===== src/rtl/ethernet_link_failover_mux.sv =====
// N-port priority uplink selector with debounced takeover and frame-safe RX/TX switching.
// Optional saturating performance counters are enabled with `define ETH_LINK_MUX_PERF_EN.
package ethernet_link_failover_mux_pkg;
    typedef struct packed {
        logic        start;
        logic        data_valid;
        logic [2:0]  bytes_valid;
        logic [31:0] data;
        logic        commit;
        logic        drop;
    } ethernet_rx_bus_t;
endpackage

module ethernet_link_failover_mux
    import ethernet_link_failover_mux_pkg::*;
#(
    parameter int unsigned NUM_PORTS      = 2,
    parameter int unsigned HOLDOFF_CYCLES = 1024
) (
    input  logic                             clk_i,
    input  logic                             rst_i,
    input  logic [NUM_PORTS-1:0]             link_up_i,
    input  ethernet_rx_bus_t [NUM_PORTS-1:0] rx_bus_i,
    output ethernet_rx_bus_t                 muxed_rx_bus_o,
    input  logic                             tx_frame_start_i,
    input  logic                             tx_frame_end_i,
    output logic [NUM_PORTS-1:0]             tx_port_en_o,
    output logic [$clog2(NUM_PORTS)-1:0]     active_port_o,
    output logic                             any_link_up_o
`ifdef ETH_LINK_MUX_PERF_EN
    ,
    output logic [31:0]                      perf_switches_o,
    output logic [31:0]                      perf_rx_aborts_o,
    output logic [15:0]                      perf_holdoff_restarts_o
`endif
);

    localparam int unsigned PORT_BITS = $clog2(NUM_PORTS);
    localparam int unsigned CNT_W     = $clog2(HOLDOFF_CYCLES + 1);
    // Terminal count is checked one cycle early so the takeover lands HOLDOFF_CYCLES after the rise.
    localparam logic [CNT_W-1:0] HOLD_TC = CNT_W'((HOLDOFF_CYCLES > 1) ? HOLDOFF_CYCLES - 2 : 0);

    // NO_LINK: no port up | ACTIVE: forwarding | PENDING: holdoff running | SWITCH: draining
    typedef enum logic [1:0] {NO_LINK, ACTIVE, PENDING, SWITCH} state_e;

    state_e                 state_q, state_d;
    logic [PORT_BITS-1:0]   active_q, active_d;
    logic [PORT_BITS-1:0]   target_q, target_d;
    logic [PORT_BITS-1:0]   best, sw_tgt;
    logic [CNT_W-1:0]       cnt_q, cnt_d;
    logic [NUM_PORTS-1:0]   tx_en_q, tx_en_d;
    ethernet_rx_bus_t       muxed_q, muxed_d, rx_cur;
    logic                   any_up_q;
    logic                   rx_open_q, rx_open_d, tx_open_q, tx_open_d;
    logic                   any_up, act_up, rx_open_nxt, tx_open_nxt;
    logic                   rx_idle, tx_idle, inject_drop;

    function automatic logic [NUM_PORTS-1:0] onehot(input logic [PORT_BITS-1:0] idx);
        logic [NUM_PORTS-1:0] v;
        v      = '0;
        v[idx] = 1'b1;
        return v;
    endfunction

    always_comb begin
        best = '0;
        for (int i = int'(NUM_PORTS) - 1; i >= 0; i--) begin
            if (link_up_i[i]) begin
                best = PORT_BITS'(i);
            end
        end
    end

    assign any_up      = |link_up_i;
    assign act_up      = link_up_i[active_q];
    assign rx_cur      = rx_bus_i[active_q];
    assign rx_open_nxt = (rx_cur.commit || rx_cur.drop) ? 1'b0 : (rx_cur.start || rx_open_q);
    assign tx_open_nxt = tx_frame_end_i ? 1'b0 : (tx_frame_start_i || tx_open_q);
    assign rx_idle     = !act_up || !rx_open_nxt;
    assign tx_idle     = !tx_open_nxt;
    assign inject_drop = (state_q != NO_LINK) && !act_up && rx_open_q;
    assign sw_tgt      = link_up_i[target_q] ? target_q : best;

    always_comb begin
        state_d   = state_q;
        active_d  = active_q;
        target_d  = target_q;
        cnt_d     = cnt_q;
        tx_en_d   = tx_en_q;
        muxed_d   = '0;
        rx_open_d = 1'b0;
        tx_open_d = tx_open_nxt;

        if (state_q != NO_LINK) begin
            muxed_d   = rx_cur;
            rx_open_d = rx_open_nxt;
        end

        unique case (state_q)
            NO_LINK: begin
                tx_en_d = '0;
                if (any_up) begin
                    state_d  = ACTIVE;
                    active_d = best;
                    if (tx_idle) begin
                        tx_en_d = onehot(best);
                    end
                end
            end
            ACTIVE, PENDING: begin
                if (!act_up) begin
                    tx_open_d = 1'b0;
                    tx_en_d   = '0;
                    rx_open_d = 1'b0;
                    cnt_d     = '0;
                    if (any_up) begin
                        state_d  = SWITCH;
                        target_d = best;
                    end else begin
                        state_d = NO_LINK;
                    end
                end else begin
                    if (tx_idle) begin
                        tx_en_d = onehot(active_q);
                    end
                    if (best == active_q) begin
                        state_d = ACTIVE;
                        cnt_d   = '0;
                    end else if (state_q == ACTIVE || best != target_q) begin
                        state_d  = PENDING;
                        target_d = best;
                        cnt_d    = '0;
                    end else begin
                        cnt_d = cnt_q + 1'b1;
                        if (cnt_q == HOLD_TC) begin
                            state_d = SWITCH;
                        end
                    end
                end
            end
            SWITCH: begin
                if (!act_up) begin
                    // Dead current link counts as RX idle and any TX frame is abandoned.
                    tx_open_d = 1'b0;
                    tx_en_d   = '0;
                    rx_open_d = 1'b0;
                    cnt_d     = '0;
                    if (any_up) begin
                        state_d  = ACTIVE;
                        active_d = best;
                        tx_en_d  = onehot(best);
                    end else begin
                        state_d = NO_LINK;
                    end
                end else if (sw_tgt == active_q) begin
                    state_d = ACTIVE;
                    cnt_d   = '0;
                    if (tx_idle) begin
                        tx_en_d = onehot(active_q);
                    end
                end else if (rx_idle && tx_idle) begin
                    state_d   = ACTIVE;
                    active_d  = sw_tgt;
                    tx_en_d   = onehot(sw_tgt);
                    rx_open_d = 1'b0;
                    cnt_d     = '0;
                end else begin
                    target_d = sw_tgt;
                end
            end
        endcase

        if (inject_drop) begin
            muxed_d      = '0;
            muxed_d.drop = 1'b1;
        end
    end

    always_ff @(posedge clk_i) begin
        if (rst_i) begin
            state_q   <= NO_LINK;
            active_q  <= '0;
            target_q  <= '0;
            cnt_q     <= '0;
            tx_en_q   <= '0;
            muxed_q   <= '0;
            any_up_q  <= 1'b0;
            rx_open_q <= 1'b0;
            tx_open_q <= 1'b0;
        end else begin
            state_q   <= state_d;
            active_q  <= active_d;
            target_q  <= target_d;
            cnt_q     <= cnt_d;
            tx_en_q   <= tx_en_d;
            muxed_q   <= muxed_d;
            any_up_q  <= any_up;
            rx_open_q <= rx_open_d;
            tx_open_q <= tx_open_d;
        end
    end

    assign muxed_rx_bus_o = muxed_q;
    assign tx_port_en_o   = tx_en_q;
    assign active_port_o  = active_q;
    assign any_link_up_o  = any_up_q;

`ifdef ETH_LINK_MUX_PERF_EN
    logic        switched, restarted;
    logic [31:0] perf_sw_q, perf_ab_q;
    logic [15:0] perf_rs_q;

    assign switched  = (active_d != active_q);
    assign restarted = (state_q == PENDING) && act_up && (best != active_q) && (best != target_q);

    always_ff @(posedge clk_i) begin
        if (rst_i) begin
            perf_sw_q <= '0;
            perf_ab_q <= '0;
            perf_rs_q <= '0;
        end else begin
            if (switched && perf_sw_q != '1) begin
                perf_sw_q <= perf_sw_q + 1'b1;
            end
            if (inject_drop && perf_ab_q != '1) begin
                perf_ab_q <= perf_ab_q + 1'b1;
            end
            if (restarted && perf_rs_q != '1) begin
                perf_rs_q <= perf_rs_q + 1'b1;
            end
        end
    end

    assign perf_switches_o         = perf_sw_q;
    assign perf_rx_aborts_o        = perf_ab_q;
    assign perf_holdoff_restarts_o = perf_rs_q;
`endif

endmodule


===== config.mk =====
export PLATFORM = ihp-sg13g2
export DESIGN_NAME = ethernet_link_failover_mux
export DESIGN_NICKNAME = d
export VERILOG_FILES = /design/src/rtl/ethernet_link_failover_mux.sv
export SDC_FILE = /design/constraint.sdc
export NUM_CORES = 1
export LEC_CHECK = 0
export BUFFER_PORTS_ARGS = -buffer_cell sg13g2_buf_4
export CAP_MARGIN = 40
export CORE_UTILIZATION = 46
export DETAILED_ROUTE_END_ITERATION = 10
export PLACE_DENSITY = 0.78
export SYNTH_ARGS = -nofsm -noshare
export SYNTH_HDL_FRONTEND = slang
export SYNTH_SLANG_ARGS = --single-unit
export TNS_END_PERCENT = 50

===== constraint.sdc =====
create_clock -name clk_i -period 1 [get_ports clk_i]
set_input_delay 0.1 -clock clk_i [delete_from_list [all_inputs] [get_ports clk_i]]
set_output_delay 0.1 -clock clk_i [all_outputs]
set_load 0.01 [all_outputs]

==> results of run 1 <==
-- final cells by class --
cell class	instances	area (sq um)
Clock buffer	27	464
Clock inverter	5	27.2
Fill cell	282	1270
Inverter	11	61.7
Multi-Input combinational cell	259	2620
Sequential cell	59	2900
Tie cell	59	428
Timing Repair Buffer	283	3910
-- worst max-delay path, cell delays in order (launching register included) --
cell and delay [ps]:
dfrbpq_2 230, buf_1 100, nor3_2 130, a21oi_2 70, nor3_2 140, buf_8 130
buf_16 80, nor3_2 30, o21ai_1 160
-- cells in the final DEF, fill, tap and decap left out, types with 7 or more instances in the layout --
cell type      netlist  final
buf_4                4    136
buf_1               12     65
dlygate4sd3_1        0     62
tiehi                1     59
dfrbpq_1            59     55
a21oi_1             54     48
and2_1              42     41
nor2_1              54     39
buf_8                3     29
nor2_2               1     16
o21ai_1             16     16
buf_2                5     16
inv_1               11     15
nor3_2               2     12
nand2_1             11     10
a221oi_1            10     10
nor2b_1             10      9
nand3_1              8      8
nand2b_1             8      7
-- per-layer routing --
metal | GRT usage, % | up-vias | routed length [um]
Metal3 | 17.0 | 494 | 9060
Metal4 | 2.29 | 12 | 3650
Metal5 | 0 | - | 60
Metal2 | 36.9 | 2215 | 12400
Metal1 | - | 1879 | -
-- cell families after synthesis --
logic type	Yosys count	share of synthesized area, %
simple gates	169	26.3
compound gates	82	14.2
flops	59	51.0
buf+inv	36	5.93
mux	6	1.92
xor+xnor	2	0.513
other cells	1	0.128
-- stage by stage --
step	cells	utilization, %	setup slack [ps]
floorplan	413	-	-67.5
global placement	597	71.5	-56.6
detailed placement	597	71.5	-157
CTS	693	85.5	-107
global route	703	89.1	-324
finish	703	89.1	-227
-- report_power, final --
| group | internal, mW | switching (mW) |
|---|---|---|
| sequential | 3.32 | 0.0343 |
| combinational | 0.621 | 0.516 |
| clock | 1.33 | 0.892 |
-- path summary, 6_finish.rpt --
kind / start / end / slack (ps) / cells after the start
setup / recovery: active_port_o / cnt_q[1] / -230 / 8
hold / removal: rx_bus_i[25] / muxed_rx_bus_o[25] / -4 / 3
setup reg to reg: active_port_o / cnt_q[1] / -230 / 8
hold reg to reg: tx_port_en_o[1] / tx_port_en_o[1] / 340 / 2
-- repair_timing --
action,4_1_cts,5_1_grt
endpoints found under the hold margin,38,0
setup endpoints to repair,48,57
hold buffers,62,0
setup buffers,2,10
pin swaps,23,30
gates resized for setup,24,61
-- sequential cells by signal, summed over array words and instances (netlist names) --
| signal | flops |
|---|---|
| active_port_o | 1 |
| cnt_q | 11 |
| state_q | 2 |
| tx_open_q | 1 |
| tx_port_en_o | 2 |
| any_link_up_o | 1 |
| target_q | 1 |
| rx_open_q | 1 |
| muxed_rx_bus_o | 39 |
==> flow_metrics.py, run 1 <==
metrics = {
    "run_status": {
        "status": "complete, but fails checks",
        "violations": "hold timing, fanout limit, setup timing",
    },
    "sta": {
        "tns_ps": -5350,
        "finalClockSkew_ps": 6.60,
        "finalMaxSlewViolations": 0,
        "finalHoldViolCount": 1,
        "fmax_ghz": 0.815,
        "relSlewSlack_pct": 91.5,
        "fin_crit_ps": 1230,
        "tightest_slew_ps": 212,
        "worst_slack_ps": -227,
        "rsz0062_at_grt": "yes",
        "drv_fanout": 1,
        "finalCritPeriodShare_pct": 123,
        "setup_violations": 56,
        "holdWs_ps": -4.39,
    },
    "floorplanning": {
        "nWellTaps": 0,
        "die_area_sq_um": 21300,
        "core-area_sq_um": 11700,
        "rows": 28,
        "initial_utilization_pct": 48.5,
        "io_pins": 127,
        "dieWidth_um": 146,
        "die_y_um": 146,
    },
    "clock_tree": {
        "clk_pin_slew_ps": 30,
        "cts.path.max_buffers": 2,
        "cts_tree": "built",
        "clock-sinks": 59,
        "worstSkewPairLatency_ps": 340,
        "h-tree-depth": 4,
        "root_buffer": "buf_4",
        "cts_buffers": 17,
    },
    "grt": {
        "grt.overflow.total": 0,
        "grt_max_degree": 17,
        "grt_pass1_vias": 4024,
        "track_usage_pct": 13.3,
        "grt_antenna_before_repair": 0,
        "grt_pass1_wl_um": 30900,
    },
    "cells_and_area": {
        "fin_area_sq_um": 10400,
        "n_antenna_cell": 0,
        "final_layout_size_suffix_gt1_share_pct": 33.0,
        "area_growth_pct": 83.9,
        "layout.nets": 774,
    },
    "placed_design": {
        "io_buffer_count": 126,
        "routabilityCongestion": 0.555,
        "placed_cell_area_sq_um": 8350,
        "place_hpwl_um": 12000,
    },
    "critical_path": {
        "crit_path_start_kind": "register",
        "cp-end-kind": "register",
        "setup.worst_path.class": "reg2reg",
        "worstPathRequired_ps": 1180,
        "cp_max_fo": 7,
        "crit_arrival_ps": 1400,
    },
    "yosys": {
        "synth.largest_area_cell": "dfrbpq_1",
        "yosys_warnings": 1,
        "synth_commonest_cells": "dfrbpq_1, a21oi_1, nor2_1, and2_1, o21ai_1",
        "synth.most_common_cell": "dfrbpq_1",
        "yosysTopAreaCellShare_pct": 51.0,
        "synth_cell_types": 35,
        "syn_area_sq_um": 5660,
        "synth.avg_cell_area_sq_um": 16.0,
        "synth_area_leaders": "dfrbpq_1, a21oi_1, nor2_1",
        "synth_cells": 355,
        "ys_seq_area_share_pct": 51.0,
        "synth_flop_cell": "dfrbpq_1",
        "ys_ff_latch": 59,
    },
    "drt": {
        "viasPerCell": 6.54,
        "wl_per_cell_um": 35.8,
        "route.detailed.drc": 0,
        "drtIter0Drc": 552,
        "routed_wirelength_um": 25200,
        "dr.pass1.iters": 5,
        "ant_nets": 0,
        "vias": 4600,
    },
    "power_and_ir_drop": {
        "power_density_nw_per_um2": 645,
        "finalPower_mw": 6.71,
        "ir_drop_mv": 8.68,
        "power_leakage_nw": 213,
    },
    "run": {
        "max-cap-violations": 0,
    },
    "hold_path": {
        "hold_class": "in2reg",
    },
}
No activity file was read; power rests on OpenSTA's default activity.
==> inputs of run 2 (changes only) <==
--- a/config.mk
+++ b/config.mk
@@ -9,7 +9,9 @@
 export CAP_MARGIN = 40
 export CORE_UTILIZATION = 46
 export DETAILED_ROUTE_END_ITERATION = 10
+export HOLD_SLACK_MARGIN = 0.05
 export PLACE_DENSITY = 0.78
+export SKIP_LAST_GASP = 1
 export SYNTH_ARGS = -nofsm -noshare
 export SYNTH_HDL_FRONTEND = slang
 export SYNTH_SLANG_ARGS = --single-unit
==> flow_metrics.py, run 2 (synthesized netlist as in run 1, its figures left out) <==
metrics = {
    "run_status": {
        "status": "complete, but fails checks",
        "violations": "fanout limit, setup timing",
    },
    "clock_tree": {
        "root_buffer": "buf_4",
        "worstSkewPairLatency_ps": 340,
        "h-tree-depth": 4,
        "clock-sinks": 59,
        "clk_pin_slew_ps": 30,
        "cts_tree": "built",
        "cts_buffers": 17,
        "cts.path.max_buffers": 2,
    },
    "placed_design": {
        "pre_cts_ws_ps": -157,
        "place_hpwl_um": 12000,
        "io_buffer_count": 126,
        "routabilityCongestion": 0.555,
    },
    "critical_path": {
        "crit_chain": "buf_1 > buf_8 > a21oi_2 > buf_1 > o21ai_1 > or4_1 > a221oi_1",
        "cp-end-kind": "register",
        "cp_max_fo": 7,
        "rr_startpoint": "active_port_o",
        "r2r-end": "active_port_o",
        "critPathMostFrequentCell": "buf_1",
        "crit_path_start_kind": "register",
        "reg2regPathDepth": 7,
        "r2r_slack_ps": -300,
        "worstPathRequired_ps": 1170,
        "crit_arrival_ps": 1470,
        "cp_slowest_cell": "dfrbpq_2",
        "setup.worst_path.class": "reg2reg",
        "cpPeakStageDelay_ps": 240,
    },
    "grt": {
        "grt.overflow.total": 0,
        "grt_max_degree": 17,
        "track_usage_pct": 15.0,
        "grt_pass1_wl_um": 34300,
        "grt_antenna_before_repair": 0,
        "grt_pass1_vias": 4331,
    },
    "cells_and_area": {
        "final_util_pct": 89.8,
        "final_common_cell": "buf_4",
        "final_layout_size_suffix_gt1_share_pct": 28.6,
        "area_growth_pct": 85.2,
        "layout.nets": 789,
        "largest_register_ffs": 39,
        "n_antenna_cell": 0,
        "layout_common_cells": "buf_4, dlygate4sd3_1, buf_1",
    },
    "power_and_ir_drop": {
        "power_leakage_nw": 213,
        "power_density_nw_per_um2": 644,
        "ir_drop_mv": 8.55,
    },
    "sta": {
        "setup_violations": 59,
        "finalCritPeriodShare_pct": 130,
        "finalHoldViolCount": 0,
        "fin_crit_ps": 1300,
        "fmax_ghz": 0.768,
        "tightest_slew_ps": 228,
        "worst_slack_ps": -302,
        "relSlewSlack_pct": 90.9,
        "finalClockSkew_ps": 9.28,
        "rsz0062_at_grt": "yes",
        "finalMaxSlewViolations": 0,
        "drv_fanout": 1,
    },
    "floorplanning": {
        "dieWidth_um": 146,
        "io_pins": 127,
        "die_y_um": 146,
        "die_area_sq_um": 21300,
        "nWellTaps": 0,
        "core-area_sq_um": 11700,
        "initial_utilization_pct": 48.5,
        "rows": 28,
    },
    "drt": {
        "dr.pass1.iters": 5,
        "routed_wirelength_um": 26100,
        "wl_per_cell_um": 36.3,
        "route.detailed.drc": 0,
        "viasPerCell": 6.44,
        "ant_nets": 0,
        "vias": 4624,
        "drtIter0Drc": 646,
    },
    "hold_path": {
        "min_delay_worst_endpoint": "tx_open_q",
        "hold_class": "in2reg",
        "hold_depth": 3,
        "min_from": "tx_frame_end_i",
    },
    "run": {
        "max-cap-violations": 0,
    },
}
[run 2: cell types whose count changed in the layout (fill, tap and decap cells not counted), moves of 5 or more]
cell           change
buf_1              +5
dlygate4sd3_1     +17
nor2_1            +10
nor2_2            -10
nor3_1             +6
nor3_2             -6
[run 2: report_power, final]
part           internal [mW]  switching (mW)
registers               3.31          0.0356
clock network           1.33           0.916
logic                  0.628           0.529
total                   5.28            1.48
[run 2: worst max-delay path: cells and delay by family, from the launching register on]
kind	cells	cell delay (ps)
buffers and inverters	3	320
DFF	1	240
and+or+nand+nor	1	180
AOI/OAI and AO/OA	3	390
[run 2: area by class of cell]
| type | count | area (sq um) |
|---|---|---|
| Clock buffer | 27 | 464 |
| Timing Repair Buffer | 298 | 4090 |
| Sequential cell | 59 | 2900 |
| Inverter | 11 | 65.3 |
| Fill cell | 260 | 1200 |
| Tie cell | 59 | 428 |
| Multi-Input combinational cell | 259 | 2520 |
| Clock inverter | 5 | 27.2 |
[run 2: worst max path at each step]
stage	from	endpoint	slack [ps]	cells after the start
5_1_grt	active_port_o	active_port_o	-360	7
4_1_cts	active_port_o	tx_port_en_o[0]	-110	6
2_1_floorplan	active_port_o	state_q[1]	-70	7
6_report	active_port_o	active_port_o	-300	7
3_5_place_dp	state_q[1]	tx_port_en_o[0]	-160	7
3_3_place_gp	active_port_o	target_q	-60	6
[run 2: timing repair]
| item | in CTS | in global routing |
|---|---|---|
| gates resized for setup | 24 | 27 |
| hold endpoints to repair | 43 | 0 |
| setup endpoints to repair | 48 | 59 |
| gates cloned | 0 | 0 |
| pin swaps | 23 | 14 |
| hold buffers | 79 | 0 |
| setup buffers | 2 | 8 |
[run 2: stage by stage]
step / instances / TNS [ps] / area (sq um) / hold slack (ps) / total power [mW]
2_1_floorplan: 413 / -624 / 6130 / 218 / 3.70
3_3_place_gp: 597 / -575 / 8350 / 269 / 4.10
3_5_place_dp: 597 / -1920 / 8350 / 275 / 4.11
4_1_cts: 710 / -1230 / 10300 / 81.1 / 6.41
5_1_grt: 718 / -13530 / 10500 / 104 / 6.91
6_report: 718 / -11330 / 10500 / 106 / 6.76
[run 2: routing by layer]
metal / global-route usage (%) / wire [um] / up-vias
Metal5: 0 / 56 / -
Metal4: 3.77 / 4010 / 10
Metal3: 18.7 / 9590 / 464
Metal2: 40.7 / 12400 / 2235
Metal1: - / - / 1915
==> inputs of run 3 (changes only) <==
--- a/config.mk
+++ b/config.mk
@@ -7,6 +7,7 @@
 export LEC_CHECK = 0
 export BUFFER_PORTS_ARGS = -buffer_cell sg13g2_buf_4
 export CAP_MARGIN = 40
+export CORE_ASPECT_RATIO = 0.9
 export CORE_UTILIZATION = 46
 export DETAILED_ROUTE_END_ITERATION = 10
 export HOLD_SLACK_MARGIN = 0.05
==> constraint.sdc (replaced) <==
create_clock -name clk_i -period 1 [get_ports clk_i]
set_input_delay 0.1 -clock clk_i [delete_from_list [all_inputs] [get_ports clk_i]]
set_output_delay 0.1 -clock clk_i [all_outputs]
set_load 0.05 [all_outputs]
==> flow_metrics.py, run 3 (synthesized netlist as in run 1, its figures left out) <==
metrics = {
    "drt": {
        "viasPerCell": 6.54,
        "dr.pass1.iters": 5,
        "routed_wirelength_um": 26500,
        "ant_nets": 0,
        "vias": 4759,
        "route.detailed.drc": 0,
        "wl_per_cell_um": 36.3,
        "drtIter0Drc": 669,
    },
    "cells_and_area": {
        "final_util_pct": 91.0,
        "final_layout_size_suffix_gt1_share_pct": 32.3,
        "layout.nets": 799,
        "layout_common_cells": "buf_4, dlygate4sd3_1, buf_1",
        "area_growth_pct": 91.3,
        "largest_register_ffs": 39,
        "n_antenna_cell": 0,
        "fin_cells": 728,
        "final_common_cell": "buf_4",
    },
    "placed_design": {
        "place_hpwl_um": 12000,
        "routabilityCongestion": 0.584,
        "dp_cells": 592,
        "pre_cts_ws_ps": -154,
        "io_buffer_count": 126,
    },
    "floorplanning": {
        "io_pins": 127,
        "nWellTaps": 0,
        "die_area_sq_um": 21300,
        "die_y_um": 140,
        "initial_utilization_pct": 47.6,
        "core-area_sq_um": 11900,
        "rows": 27,
        "dieWidth_um": 152,
    },
    "critical_path": {
        "crit_family": "buffers and inverters",
        "crit_arrival_ps": 1470,
        "critPathMostFrequentCell": "buf_8",
        "cpPeakStageDelay_ps": 200,
        "cp-end-kind": "register",
        "cp_max_fo": 5,
        "crit_path_start_kind": "register",
        "setup.worst_path.class": "reg2reg",
        "crit_chain": "buf_8 > xor2_1 > nand2_2 > nor3_2 > buf_2 > buf_8 > buf_8 > nor2_2 > a221oi_1",
        "cp_slowest_cell": "dfrbpq_2",
        "worstPathRequired_ps": 1200,
        "worst-path-buf-inv": 4,
    },
    "run_status": {
        "violations": "fanout limit, setup timing",
        "status": "complete, but fails checks",
    },
    "sta": {
        "finalMaxSlewViolations": 0,
        "setup_violations": 58,
        "tightest_slew_ps": 228,
        "rsz0062_at_grt": "yes",
        "finalHoldViolCount": 0,
        "fin_crit_ps": 1270,
        "worst_slack_ps": -271,
        "holdWs_ps": 82.3,
        "relSlewSlack_pct": 90.9,
        "fmax_ghz": 0.786,
        "finalCritPeriodShare_pct": 127,
        "drv_fanout": 1,
        "finalClockSkew_ps": 8.83,
    },
    "clock_tree": {
        "clock-sinks": 59,
        "cts_tree": "built",
        "clk_pin_slew_ps": 40,
        "root_buffer": "buf_4",
        "h-tree-depth": 4,
        "worstSkewPairLatency_ps": 340,
        "cts.path.max_buffers": 2,
        "cts_buffers": 17,
    },
    "grt": {
        "grt_pass1_wl_um": 32000,
        "grt_max_degree": 17,
        "grt.overflow.total": 0,
        "track_usage_pct": 13.9,
        "grt_pass1_vias": 4068,
        "grt_antenna_before_repair": 0,
    },
    "power_and_ir_drop": {
        "power_leakage_nw": 214,
        "ir_drop_mv": 18.5,
        "power_density_nw_per_um2": 642,
        "finalPower_mw": 6.96,
    },
    "hold_path": {
        "hold_class": "in2reg",
    },
    "run": {
        "max-cap-violations": 0,
    },
}
[run 3: cell types whose count changed in the layout (fill, tap and decap cells not counted), moves of 2 or more]
| cell | delta |
|---|---|
| nor3_2 | +4 |
| a21oi_2 | +2 |
| a21oi_1 | -2 |
| nor2_1 | -10 |
| dlygate4sd3_1 | -2 |
| nor3_1 | -4 |
| buf_2 | -2 |
| buf_8 | +15 |
| nor2_2 | +10 |
[run 3: layer usage]
layer	up-vias	global-route usage, %	wire [um]
Metal1	1934	-	-
Metal2	2286	39.3	12600
Metal3	510	17.0	8960
Metal4	29	2.90	4740
Metal5	-	0	131
[run 3: worst paths after layout]
path                      start             to  slack (ps)  cells past startpoint
hold / removal     link_up_i[1]  any_link_up_o          80                      4
hold reg to reg        cnt_q[9]       cnt_q[9]         340                      2
setup reg to reg  active_port_o     state_q[1]        -270                      9
setup / recovery  active_port_o     state_q[1]        -270                      9
[run 3: area by class of cell]
cell class,instances,area (sq um)
flip-flops and latches,59,2900
multi-input cells,259,2610
clock buffers,27,464
repair buffers,308,4350
fillers,264,1070
inverters,11,61.7
tie cells,59,428
clock inverters,5,27.2
[run 3: power by group]
part / internal, mW / switching [mW] / total [mW]
registers: 3.31 / 0.0341 / 3.35
clock network: 1.33 / 0.902 / 2.24
logic: 0.691 / 0.684 / 1.37
total: 5.34 / 1.62 / 6.96
[run 3: tightest hold or removal path, cell delays in order]
cell and delay [ps]:
buf_4 70, buf_1 70, nor2_1 90, nor2_1 60
[run 3: what timing repair did]
item / 4_1_cts / 5_1_grt
gates resized for setup: 14 / 72
pin swaps: 6 / 41
setup buffers: 10 / 20
endpoints found under the hold margin: 43 / 0
endpoints found under the setup margin: 59 / 59
hold buffers: 77 / 0
[run 3: metrics by stage]
stage | instance area [sq um] | TNS (ps)
after detailed placement | 8400 | -5450
after floorplan | 6120 | -3030
after CTS | 10300 | -3420
after global placement | 8400 | -3470
after global routing | 10800 | -11040
final | 10800 | -8570
